File: src/rtl/uart_tx_buffer.sv
// Transmit FIFO in front of uart_controller; launches one character per start/busy/done handshake.
// Define UART_TX_BUF_FLUSH_EN to add flush_i, which clears queued characters but not the in-flight one.
module uart_tx_buffer #(
  parameter int DATA_W = 8,
  parameter int DEPTH  = 16
) (
  input  logic                       clk_i,
  input  logic                       rst_i,
`ifdef UART_TX_BUF_FLUSH_EN
  input  logic                       flush_i,
`endif
  input  logic                       wr_valid_i,
  input  logic [DATA_W-1:0]          wr_data_i,
  output logic                       wr_ready_o,
  input  logic                       drain_en_i,
  input  logic                       tx_busy_i,
  input  logic                       tx_done_i,
  output logic                       tx_start_o,
  output logic [DATA_W-1:0]          tx_data_o,
  output logic [$clog2(DEPTH):0]     level_o,
  output logic                       empty_o,
  output logic                       full_o
);

  localparam int ADDR_W = $clog2(DEPTH);
  localparam logic [ADDR_W-1:0] PTR_ONE  = ADDR_W'(1);
  localparam logic [ADDR_W:0]   LVL_ONE  = (ADDR_W + 1)'(1);
  localparam logic [ADDR_W:0]   LVL_FULL = (ADDR_W + 1)'(DEPTH);

  typedef enum logic [1:0] {
    S_IDLE,
    S_START,
    S_WAIT_DONE
  } state_t;

  logic [DATA_W-1:0] r_mem [DEPTH];
  logic [ADDR_W-1:0] r_wr_ptr;
  logic [ADDR_W-1:0] r_rd_ptr;
  logic [ADDR_W:0]   r_level;
  logic [ADDR_W:0]   w_level_next;
  logic              r_empty;
  logic              r_full;
  logic              r_tx_start;
  logic [DATA_W-1:0] r_tx_data;
  state_t            r_state;
  logic              w_flush;
  logic              w_wr;
  logic              w_pop;

`ifdef UART_TX_BUF_FLUSH_EN
  assign w_flush = flush_i;
`else
  assign w_flush = 1'b0;
`endif

  // Write acceptance looks only at the registered full flag, so a same-cycle pop cannot make room.
  assign w_wr  = wr_valid_i && !r_full && !w_flush;
  assign w_pop = (r_state == S_IDLE) && drain_en_i && !r_empty && !tx_busy_i && !w_flush;

  always_comb begin
    w_level_next = r_level;
    if (w_flush) begin
      w_level_next = '0;
    end else if (w_wr && !w_pop) begin
      w_level_next = r_level + LVL_ONE;
    end else if (!w_wr && w_pop) begin
      w_level_next = r_level - LVL_ONE;
    end
  end

  always_ff @(posedge clk_i) begin
    if (w_wr) begin
      r_mem[r_wr_ptr] <= wr_data_i;
    end
  end

  always_ff @(posedge clk_i or posedge rst_i) begin
    if (rst_i) begin
      r_wr_ptr <= '0;
      r_rd_ptr <= '0;
      r_level  <= '0;
      r_empty  <= 1'b1;
      r_full   <= 1'b0;
    end else begin
      if (w_flush) begin
        r_wr_ptr <= '0;
        r_rd_ptr <= '0;
      end else begin
        if (w_wr) begin
          r_wr_ptr <= r_wr_ptr + PTR_ONE;
        end
        if (w_pop) begin
          r_rd_ptr <= r_rd_ptr + PTR_ONE;
        end
      end
      r_level <= w_level_next;
      r_empty <= (w_level_next == '0);
      r_full  <= (w_level_next == LVL_FULL);
    end
  end

  // tx_data_o is only loaded on a pop, so it stays stable for the whole character.
  always_ff @(posedge clk_i or posedge rst_i) begin
    if (rst_i) begin
      r_state    <= S_IDLE;
      r_tx_start <= 1'b0;
      r_tx_data  <= '0;
    end else begin
      case (r_state)
        S_IDLE: begin
          if (w_pop) begin
            r_tx_data  <= r_mem[r_rd_ptr];
            r_tx_start <= 1'b1;
            r_state    <= S_START;
          end
        end
        S_START: begin
          if (tx_busy_i) begin
            r_tx_start <= 1'b0;
            r_state    <= S_WAIT_DONE;
          end
        end
        S_WAIT_DONE: begin
          r_tx_start <= 1'b0;
          if (tx_done_i) begin
            r_state <= S_IDLE;
          end
        end
        default: begin
          r_tx_start <= 1'b0;
          r_state    <= S_IDLE;
        end
      endcase
    end
  end

  assign wr_ready_o = !r_full;
  assign tx_start_o = r_tx_start;
  assign tx_data_o  = r_tx_data;
  assign level_o    = r_level;
  assign empty_o    = r_empty;
  assign full_o     = r_full;

endmodule

File: config.mk
export PLATFORM = asap7
export DESIGN_NAME = uart_tx_buffer
export DESIGN_NICKNAME = d
export VERILOG_FILES = /design/src/rtl/uart_tx_buffer.sv
export SDC_FILE = /design/constraint.sdc
export NUM_CORES = 1
export LEC_CHECK = 0
export ABC_AREA = 1
export BUFFER_PORTS_ARGS = -buffer_cell BUFx2_ASAP7_75t_R
export CAP_MARGIN = 15
export CORE_MARGIN = 1
export CORE_UTILIZATION = 60
export CORNER = TC
export DETAILED_ROUTE_END_ITERATION = 8
export HOLD_SLACK_MARGIN = 3.0
export PLACE_DENSITY = 0.91
export REMOVE_ABC_BUFFERS = 1
export SYNTH_ARGS = -nofsm -noshare
export SYNTH_HDL_FRONTEND = slang
export SYNTH_SLANG_ARGS = --single-unit
File: constraint.sdc
# times in ps, capacitances in fF
create_clock -name clk_i -period 290 [get_ports clk_i]
set_input_delay 58 -clock clk_i [delete_from_list [all_inputs] [get_ports clk_i]]
set_output_delay 58 -clock clk_i [all_outputs]
set_load 5 [all_outputs]
Word level (Yosys, flattened, before mapping)
Memory sizes are Yosys's and may differ from the RTL's. A register that Yosys moved wholly into a read port is not among the register bits. Cells that the tools add are included.

Memories: 1. Memory bits (writable): 128. Logic and storage cells: 45. Output and inout bits: 17. Input bits: 14. Bits in registers: 18.

Memories: r_mem (depth 16, width 8, read ports 1, clocked after memory_dff 1, wr ports 1, line 36) `logic [DATA_W-1:0] r_mem [DEPTH];`.

Add/subtract/negate cells: 4. Equality and inequality tests: 6. Reductions and logical operators: 16. Mux-type cells: 11.

Operator list (number): 5-bit two-way mux (2); 4-bit by 1-bit adder with 4-bit output (second input constant) (2); 1-bit logical AND (6); 2-bit two-way mux (3); 2-bit one-hot mux with 3 select lines (1); 5-bit by 1-bit adder with 5-bit output (second input constant) (1); 5-bit equality test (second input constant) (1); 1-bit logical NOT (5); 5-bit logical NOT (1); 5-bit by 1-bit subtractor with 5-bit output (second input constant) (1); 1-bit two-way mux (4); 2-bit != test (second input constant) (2); 2-bit AND reduction (2); 3-bit AND reduction (1); 2-bit by 1-bit equality test with 1-bit output (second input constant) (1); 2-bit equality test (second input constant) (1); 2-bit logical NOT (1); 2-bit by 1-bit != test with 1-bit output (second input constant) (1); 1-bit one-hot mux with 2 select lines (1).

Logic depth before layout (Yosys ltp)
Gate-level depths: netlist of the first run.

Depth after elaboration: 8. Gate-level depth with buffers: 8. Depth with buffers taken out: 8.

Worst setup path after synthesis of the first run
No wires, ideal clock.

Path kind: register to register. Start: reg r_full, in the netlist full_o. End: reg r_full, in the netlist full_o. Setup slack: 15.7 ps. Library setup time: 24.7 ps. Path buffers: 0. Cell stages (with the launch flop): 8. Data required time: 265.3 ps. Period minus slack after synthesis: 274.3 ps. Arrival: 249.6 ps. Cells stage by stage: DFFASRHQNx1 > AND2x4 > INVx3 > NAND3x2 > NAND2x1 > XOR2x2 > OAI21x1 > NOR3x1.

Cells in the longest elaborated chain, start to end: 7. Elaborated cells between the ends (all ways): 8. Those cells by class: eq/ne: 1; mux: 2; reduce/logical: 5.

Ends and longest elaborated chain: from (decl) (line 42) `logic r_full;`; from (signal assigned) (line 98) `r_full <= (w_level_next == LVL_FULL);`; 1-bit logical NOT * (line 57) `assign w_wr = wr_valid_i && !r_full && !w_flush;`; 1-bit logical AND * (line 57); 1-bit logical NOT (line 66) `end else if (!w_wr && w_pop) begin`; 1-bit logical AND (line 66); 5-bit two-way mux (line 66); 5-bit two-way mux * (line 64) `end else if (w_wr && !w_pop) begin`; 5-bit equality test * (line 98).

Mark *: on every way between the ends. The rest lies on a longest branch, timed or not. A chain may end at the register's enable or synchronous reset.

Worst setup path in the final report of the first run
Start: reg r_level[2], in the netlist level_o[2]. End: out level_o[2].

RTL lines: from (decl) (line 39) `logic [ADDR_W:0] r_level;`; from (signal assigned) (line 96) `r_level <= w_level_next;`; to (decl) (line 20) `output logic [$clog2(DEPTH):0] level_o,`.

No word-level cell between the ends.

==> results of run 1 <==
-- cells in the final DEF (no fill, tap or decap), types with 6 or more instances in the layout --
cell type,instances
DFFHQNx1,128
BUFx10,17
XOR2x2,12
TIEHIx1,26
AND3x1,22
BUFx3,29
INVx1,55
AO21x2,24
BUFx2,34
INVx2,6
BUFx6f,7
NOR2x1,179
AOI21x1,35
NAND2x1,13
AOI221x1,7
AO21x1,191
OAI21x1,20
INVx3,7
DFFASRHQNx1,26
-- cell type report --
type / instances / area (µm²) / share of cell area, %
Multi-Input combinational cell: 539 / 52.6 / 44.5
Sequential cell: 154 / 47.2 / 40.0
Timing Repair Buffer: 67 / 5.82 / 4.93
Clock buffer: 24 / 4.78 / 4.05
Inverter: 64 / 3.02 / 2.56
Tap cell: 100 / 2.92 / 2.47
Tie cell: 26 / 1.14 / 0.963
Clock inverter: 8 / 0.642 / 0.543
-- stage by stage --
| stage | cells | worst slack, ps | setup TNS (ps) |
|---|---|---|---|
| global route | 982 | 2.19 | 0 |
| floorplan | 783 | -304 | -2826 |
| global placement | 948 | 25.2 | 0 |
| CTS | 981 | 1.04 | 0 |
| detailed placement | 948 | 19.3 | 0 |
| finish | 982 | 12.0 | 0 |
-- Yosys cell counts (11+ instances only) --
| master | instances | area, µm² |
|---|---|---|
| AOI21x1 | 35 | 4.08 |
| BUFx6f | 23 | 3.35 |
| DFFASRHQNx1 | 26 | 9.86 |
| XOR2x2 | 12 | 1.92 |
| BUFx2 | 23 | 1.68 |
| NOR2x1 | 179 | 15.7 |
| BUFx12f | 11 | 2.89 |
| INVx1 | 57 | 2.49 |
| AO21x1 | 191 | 16.7 |
| NAND2x1 | 13 | 1.14 |
| DFFHQNx1 | 128 | 37.3 |
| OAI21x1 | 20 | 2.33 |
| AO21x2 | 24 | 2.45 |
| AND3x1 | 22 | 1.92 |
-- report_power, final --
group          total, µW  leakage (µW)  internal [µW]  switching (µW)
registers           1480        0.0341           1220             256
logic               1660        0.0467            802             856
clock network        597       0.00783            352             245
-- sequential cells by signal, indices dropped and copies added (netlist names) --
signal,flops
empty_o,1
full_o,1
level_o,5
r_mem,128
r_rd_ptr,4
r_state,2
r_wr_ptr,4
tx_data_o,8
tx_start_o,1
-- worst max-delay path, stage by stage, from the launching register on --
cell and delay [ps]:
DFFASRHQNx1 77, INVx1 26, BUFx2 33
-- path summary, 6_finish.rpt --
| path | cells after the start | endpoint | startpoint | slack, ps |
|---|---|---|---|---|
| worst max-delay path | 2 | level_o[2] | level_o[2] | 12 |
| worst min-delay path | 2 | r_state[1] | tx_busy_i | 6 |
| worst max register to register | 6 | tx_data_o[0] | r_rd_ptr[0] | 19 |
| worst min register to register | 2 | tx_start_o | tx_start_o | 70 |
| max in group asynchronous | 4 | empty_o | rst_i | 214 |
| min in group asynchronous | 4 | tx_start_o | rst_i | 20 |
-- layer usage --
layer	vias to the layer above	routed length [µm]	global-route usage, %
M5	0	26	2.04
M2	3795	714	23.2
M4	26	225	3.17
M3	416	964	20.4
M7	-	0	0
M1	2765	-	-
M6	0	0	0
-- cell families (layout without fill, tap and decap cells) --
group           after synthesis  in the layout  synth area share (%)
flops                       154            154                  42.3
buf+inv                     130            163                  10.5
simple gates                242            242                  20.2
other cells                   1             26                0.0392
xor+xnor                     12             12                  1.73
compound gates              285            285                  25.2
-- repair_timing --
action / CTS / global route
setup buffers: 1 / 0
gates cloned: 0 / 0
setup endpoints to repair: 1 / 1
endpoints found under the hold margin: 0 / 1
pin swaps: 0 / 0
hold buffers: 0 / 1
gates resized for setup: 0 / 1
==> flow_metrics.tcl, run 1 <==
set metrics [dict create \
    coreArea_um2 184 \
    maxSlewViolCount 0 \
    grt_max_degree 34 \
    synthCells 824 \
    vdd_drop_max_v 0.00789 \
    n_fill_cell 857 \
    clk_path_buf_depth 2 \
    rows 50 \
    fin_area_um2 118 \
    drtIter0Drc 149 \
    power_density_nw_per_um2 31600 \
    hold_slack_ps 6.42 \
    syn_avg_cell_area_um2 0.135 \
    grt_pass1_wl_um 3150 \
    clkSinkCount 154 \
    max_cap_viol_count 0 \
    wirelength_um 1930 \
    drc_errors 0 \
    critical_path_class "reg -> out" \
    hp-class "in -> reg" \
    async_flop_share_pct 16.9 \
    n_antenna_cell 0 \
    synth_area_um2 112 \
    start_util_pct 60.7 \
    wl_per_cell_um 1.96 \
    die_y_um 15.6 \
    cts_tree "built" \
    min_period_ps 278 \
    slew_headroom_pct 62.6 \
    nets 883 \
    fin_util_pct 64.3 \
    antenna_left 0 \
    end_kind "output port" \
    first_pass_iters 4 \
    synth_seq_cells 154 \
    track_usage_pct 10.0 \
    fin_crit_sh_pct 95.9 \
    grt_pass1_vias 6466 \
    arrival_ps 220 \
    clk_latency_ps 85 \
    ios 31 \
    final.setup_skew_ps 5.17 \
    yosysWarnings 1 \
    fmax_mhz 3600 \
    ys.flop_type "DFFHQNx1" \
    finalPower_uw 3730 \
    crit_required_ps 232 \
    worst_pin_slew_ps 120 \
    cts_made_buffers 17 \
    root_buffer "BUFx4" \
    io_buffer_count 30 \
    die_x_um 15.6 \
    ctsHtreeMaxLevel 4 \
    drive_gt1_share_pct 18.3 \
    synthDistinctLibCells 38 \
    via_count 7002 \
    grt_overflow 0 \
    critPathMaxFanout 4 \
    via_per_inst 7.13 \
    critPathLaunchType "flip-flop" \
    hold_viol 0 \
    rsz0062_at_grt "no" \
    placedInstanceArea_um2 112 \
    gp_congestion 0.558 \
    clk_pin_slew_worst_paths_ps 16 \
    status "complete, no violations" \
    leakage_uw 0.0886 \
    syn_to_final_growth_pct 5.84 \
    setup_violations 0 \
    seq_area_frac_synth_pct 42.3 \
    dieArea_um2 244 \
    hpwlAfterDp_um 1290 \
]
Power figures use the tool's default switching activity.
==> run 2: changes to the inputs <==
--- a/config.mk
+++ b/config.mk
@@ -6,12 +6,13 @@
 export NUM_CORES = 1
 export LEC_CHECK = 0
 export ABC_AREA = 1
-export BUFFER_PORTS_ARGS = -buffer_cell BUFx2_ASAP7_75t_R
+export BUFFER_PORTS_ARGS = -buffer_cell BUFx4_ASAP7_75t_R
 export CAP_MARGIN = 15
 export CORE_MARGIN = 1
 export CORE_UTILIZATION = 60
 export CORNER = TC
 export DETAILED_ROUTE_END_ITERATION = 8
+export GPL_TIMING_DRIVEN = 1
 export HOLD_SLACK_MARGIN = 3.0
 export PLACE_DENSITY = 0.91
 export REMOVE_ABC_BUFFERS = 1
==> run 2 against run 1 <==
  * Non-clock buffer count rose by 5
  * Global-route usage up 0.11 points
  * Clock power is 2% lower
  * Worst setup slack worse by 1.9 ps
  * Critical path type unchanged
  * Routed wire length up 1.7%
==> flow_metrics.tcl, run 2 (synthesis gave the netlist of run 1 again) <==
set metrics [dict create \
    die_x_um 15.6 \
    via_count 7019 \
    leakage_uw 0.0908 \
    clk_path_buf_depth 2 \
    fin_crit_sh_pct 96.5 \
    cpLargestDelayFamily "flip-flops" \
    critical_path_class "reg -> out" \
    crit_buf_inv 3 \
    grt_pass1_wl_um 3180 \
    clk_pin_slew_worst_paths_ps 15 \
    status "complete, no violations" \
    end_kind "output port" \
    arrival_ps 222 \
    hp-class "in -> reg" \
    wl_per_cell_um 1.99 \
    m2_length_um 690 \
    vdd_drop_max_v 0.00782 \
    instances_no_fill 986 \
    first_pass_iters 4 \
    critPathMaxStageDelay_ps 70 \
    worst_pin_slew_ps 116 \
    path_cells "BUFx3, INVx1, BUFx4" \
    critPathMaxFanout 3 \
    final_cell_mix "191 x AO21x1, 179 x NOR2x1, 128 x DFFHQNx1" \
    root_buffer "BUFx4" \
    numPlacedInstances 953 \
    slew_headroom_pct 63.9 \
    min_period_ps 280 \
    crit_slowest_cell "DFFASRHQNx1" \
    power_density_nw_per_um2 31600 \
    largest_reg_flops 128 \
    fmax_mhz 3570 \
    largest-register "r_mem" \
    ctsHtreeMaxLevel 4 \
    drtIter0Drc 176 \
    final.setup_skew_ps 5.61 \
    critPathLaunchType "flip-flop" \
    hold_slack_ps 8.75 \
    cts_tree "built" \
    maxSlewViolCount 0 \
    clkSinkCount 154 \
    grt_max_degree 40 \
    die_y_um 15.6 \
    hpwlAfterDp_um 1310 \
    clk_latency_ps 84 \
    final_common_cell "AO21x1" \
    via_per_inst 7.12 \
    antenna_left 0 \
    r2r_slack_ps 16 \
    coreArea_um2 184 \
    drc_errors 0 \
    wl_m4_um 245 \
    grt_pass1_vias 6452 \
    start_util_pct 60.7 \
    rows 50 \
    gp_congestion 0.580 \
    crit_required_ps 232 \
    n_antenna_cell 0 \
    ctsResizeCount 0 \
    syn_to_final_growth_pct 6.97 \
    hold_viol 0 \
    m3_length_um 997 \
    track_usage_pct 10.1 \
    dieArea_um2 244 \
    cts_hold_buf 0 \
    post-cts-setup-buffers 2 \
    setup_violations 0 \
    wirelength_um 1960 \
    grt_overflow 0 \
    rsz0062_at_grt "no" \
    drive_gt1_share_pct 18.5 \
    ios 31 \
    cts_made_buffers 17 \
    max_cap_viol_count 0 \
    n_fill_cell 865 \
    nets 888 \
    io_buffer_count 30 \
]
run 2: cell types whose count changed in the layout (fill, tap and decap cells not counted), moves of 2 or more:
cell / before / now
BUFx4: 1 / 32
BUFx2: 34 / 4
BUFx3: 29 / 35
INVx3: 7 / 4
BUFx4f: 1 / 3
run 2: stage by stage:
| step | total power (µW) | TNS (ps) | util [%] | worst slack, ps | cell area (µm²) |
|---|---|---|---|---|---|
| 3_5_place_dp | 3170 | 0 | 62.0 | 13.4 | 114 |
| 5_1_grt | 3890 | 0 | 64.9 | 0.829 | 119 |
| 2_1_floorplan | 2890 | -2826 | - | -304 | 104 |
| 6_report | 3770 | 0 | 64.9 | 10.1 | 119 |
| 3_3_place_gp | 3150 | 0 | 62.0 | 22.7 | 114 |
| 4_1_cts | 3760 | 0 | 64.9 | 7.33 | 119 |
run 2: layout make-up:
class | count | area (µm²) | area share, %
Tie cell | 26 | 1.14 | 0.953
Sequential cell | 154 | 47.2 | 39.5
Clock buffer | 27 | 4.99 | 4.18
Clock inverter | 4 | 0.321 | 0.269
Timing Repair Buffer | 72 | 7.20 | 6.04
Tap cell | 100 | 2.92 | 2.44
Inverter | 64 | 3.00 | 2.52
Multi-Input combinational cell | 539 | 52.6 | 44.1
run 2: path summary, 6_finish.rpt:
check,start,endpoint,depth (start not counted)
hold reg to reg,tx_start_o,tx_start_o,2
hold / removal,tx_busy_i,r_state[1],2
min in group asynchronous,rst_i,tx_start_o,3
max in group asynchronous,rst_i,empty_o,3
setup reg to reg,empty_o,full_o,8
setup / recovery,full_o,full_o,3
run 2: worst register-to-register path: cells and delay by family, from the launching register on:
family / cells / stage delay (ps)
and+or+nand+nor: 7 / 145
DFF: 1 / 77
AOI/OAI and AO/OA: 1 / 33
run 2: layer usage:
metal | share of wire (%) | track usage, % | vias to the layer above
M1 | - | - | 2774
M2 | 35 | 23.2 | 3806
M4 | 12 | 2.74 | 26
M6 | 0 | 0 | 0
M3 | 51 | 21.1 | 413
M7 | 0 | 0 | -
M5 | 1.5 | 2.14 | 0
run 2: power breakdown:
group | internal (µW) | switching, µW
clock | 353 | 231
combinational | 838 | 867
sequential | 1220 | 254
total | 2410 | 1350
==> run 3: changes to the inputs <==
==> constraint.sdc (replaced) <==
# times in ps, capacitances in fF
create_clock -name clk_i -period 315 [get_ports clk_i]
set_input_delay 15.75 -clock clk_i [delete_from_list [all_inputs] [get_ports clk_i]]
set_output_delay 15.75 -clock clk_i [all_outputs]
set_load 5 [all_outputs]
==> run 3 against run 2 <==
  * Cell count is 1.7% higher
  * Hold slack got worse by 0.99 ps
  * Register-to-register slack better by 17 ps
  * Global-route usage up 0.17 points
  * Via count grew 2.5%
  * Power fell by 7.9%
==> flow_metrics.tcl, run 3 (synthesis gave the netlist of run 1 again) <==
set metrics [dict create \
    path_cells "INVx2, NOR2x1, AO21x1, OR3x1, AOI21x1, AOI21x1" \
    via_per_inst 7.17 \
    fin_util_pct 65.6 \
    grt_overflow 0 \
    hpwlAfterDp_um 1300 \
    rsz0062_at_grt "no" \
    crit_slowest_cell "DFFASRHQNx1" \
    coreArea_um2 184 \
    r2r-start "r_rd_ptr[0]" \
    maxSlewViolCount 0 \
    rows 50 \
    register_area_um2 47.2 \
    critPathMaxFanout 15 \
    cts_made_buffers 17 \
    final_common_cell "AO21x1" \
    cpLargestDelayFamily "simple AND/OR/NAND/NOR gates" \
    antenna_left 0 \
    track_usage_pct 10.3 \
    critPathMaxStageDelay_ps 77 \
    critPathLaunchType "flip-flop" \
    cts_tree "built" \
    io_buffer_count 30 \
    numPlacedInstances 944 \
    hold_slack_ps 7.76 \
    final.setup_skew_ps 7.65 \
    fmax_mhz 3550 \
    arrival_ps 358 \
    largest_reg_flops 128 \
    slew_headroom_pct 51.0 \
    clkSinkCount 154 \
    multiInputGateArea_um2 52.6 \
    largest-register "r_mem" \
    crit_top_cell "AOI21x1" \
    hold_viol 0 \
    clk_latency_ps 86 \
    r2r_slack_ps 33 \
    clk_path_buf_depth 2 \
    finalPower_uw 3470 \
    power_density_nw_per_um2 28800 \
    post-cts-setup-buffers 0 \
    first_pass_iters 4 \
    nets 905 \
    grt_pass1_wl_um 3230 \
    fin_crit_sh_pct 89.4 \
    wirelength_um 2040 \
    drc_errors 0 \
    ios 31 \
    status "complete, no violations" \
    ctsResizeCount 0 \
    crit_buf_inv 1 \
    n_antenna_cell 0 \
    setup_tns_ps 0 \
    die_x_um 15.6 \
    cp.depth 6 \
    die_y_um 15.6 \
    crit_required_ps 392 \
    end_kind "flip-flop" \
    drive_gt1_share_pct 20.0 \
    leakage_uw 0.0914 \
    reg2reg_to "tx_data_o[5]" \
    grt_max_degree 40 \
    clk_pin_slew_worst_paths_ps 15 \
    syn_to_final_growth_pct 7.97 \
    dieArea_um2 244 \
    final_cell_mix "191 x AO21x1, 179 x NOR2x1, 128 x DFFHQNx1" \
    critical_path_class "reg -> reg" \
    via_count 7194 \
    wl_per_cell_um 2.03 \
    drtIter0Drc 214 \
    max_cap_viol_count 0 \
    min_period_ps 282 \
    worst_pin_slew_ps 157 \
    grt_pass1_vias 6552 \
    gp_congestion 0.543 \
    instances_no_fill 1003 \
    reg2reg_depth 6 \
    setup_violations 0 \
    start_util_pct 60.7 \
    hp-class "in -> async" \
    ctsHtreeMaxLevel 4 \
    n_fill_cell 834 \
    root_buffer "BUFx4" \
    vdd_drop_max_v 0.00734 \
]
==> run 3: changes by cell type in the layout (fill, tap and decap cells not counted) <==
cell,previous run,this run
BUFx2,4,33
BUFx3,35,28
BUFx6f,6,2
BUFx10,17,20
BUFx4f,3,1
BUFx4,32,31
INVx3,4,3
==> run 3: through the flow <==
step / setup WS (ps) / area [µm²]
after global placement: 43.4 / 113
after CTS: 34.5 / 120
after detailed placement: 38.5 / 113
final: 33.5 / 120
after floorplan: -279 / 104
after global routing: 21.7 / 120
==> run 3: what timing repair did <==
item | CTS | global route
hold buffers | 28 | 0
endpoints found under the hold margin | 146 | 0
endpoints found under the setup margin | 0 | 0
==> run 3: tightest hold or removal path, delay by kind of cell <==
family | cells | cell delay, ps
buffers and inverters | 6 | 104
==> run 3: report_power, final <==
part	switching (µW)	internal, µW
Sequential	244	1130
Clock	217	350
Combinational	787	748
==> run 3: worst max path at each step <==
stage	slack, ps	startpoint	endpoint
floorplan	-279	r_rd_ptr[0]	tx_data_o[1]
global placement	43	r_rd_ptr[0]	tx_data_o[4]
detailed placement	39	r_rd_ptr[0]	tx_data_o[4]
CTS	34	r_rd_ptr[0]	tx_data_o[5]
global route	22	r_rd_ptr[0]	tx_data_o[2]
finish	33	r_rd_ptr[0]	tx_data_o[5]
==> run 3: layout make-up <==
type	count	share of cell area [%]
Clock buffer	28	4.43
Tap cell	100	2.42
Sequential cell	154	39.2
Multi-Input combinational cell	539	43.6
Timing Repair Buffer	89	6.68
Inverter	64	2.49
Clock inverter	3	0.206
Tie cell	26	0.944
==> run 3: layer usage <==
| metal | global-route usage [%] | vias up | wire length (µm) |
|---|---|---|---|
| M7 | 0 | - | 0 |
| M6 | 0 | 0 | 0 |
| M5 | 2.09 | 0 | 30 |
| M4 | 2.40 | 37 | 242 |
| M3 | 21.5 | 422 | 1040 |
| M2 | 24.0 | 3927 | 723 |
| M1 | - | 2808 | - |
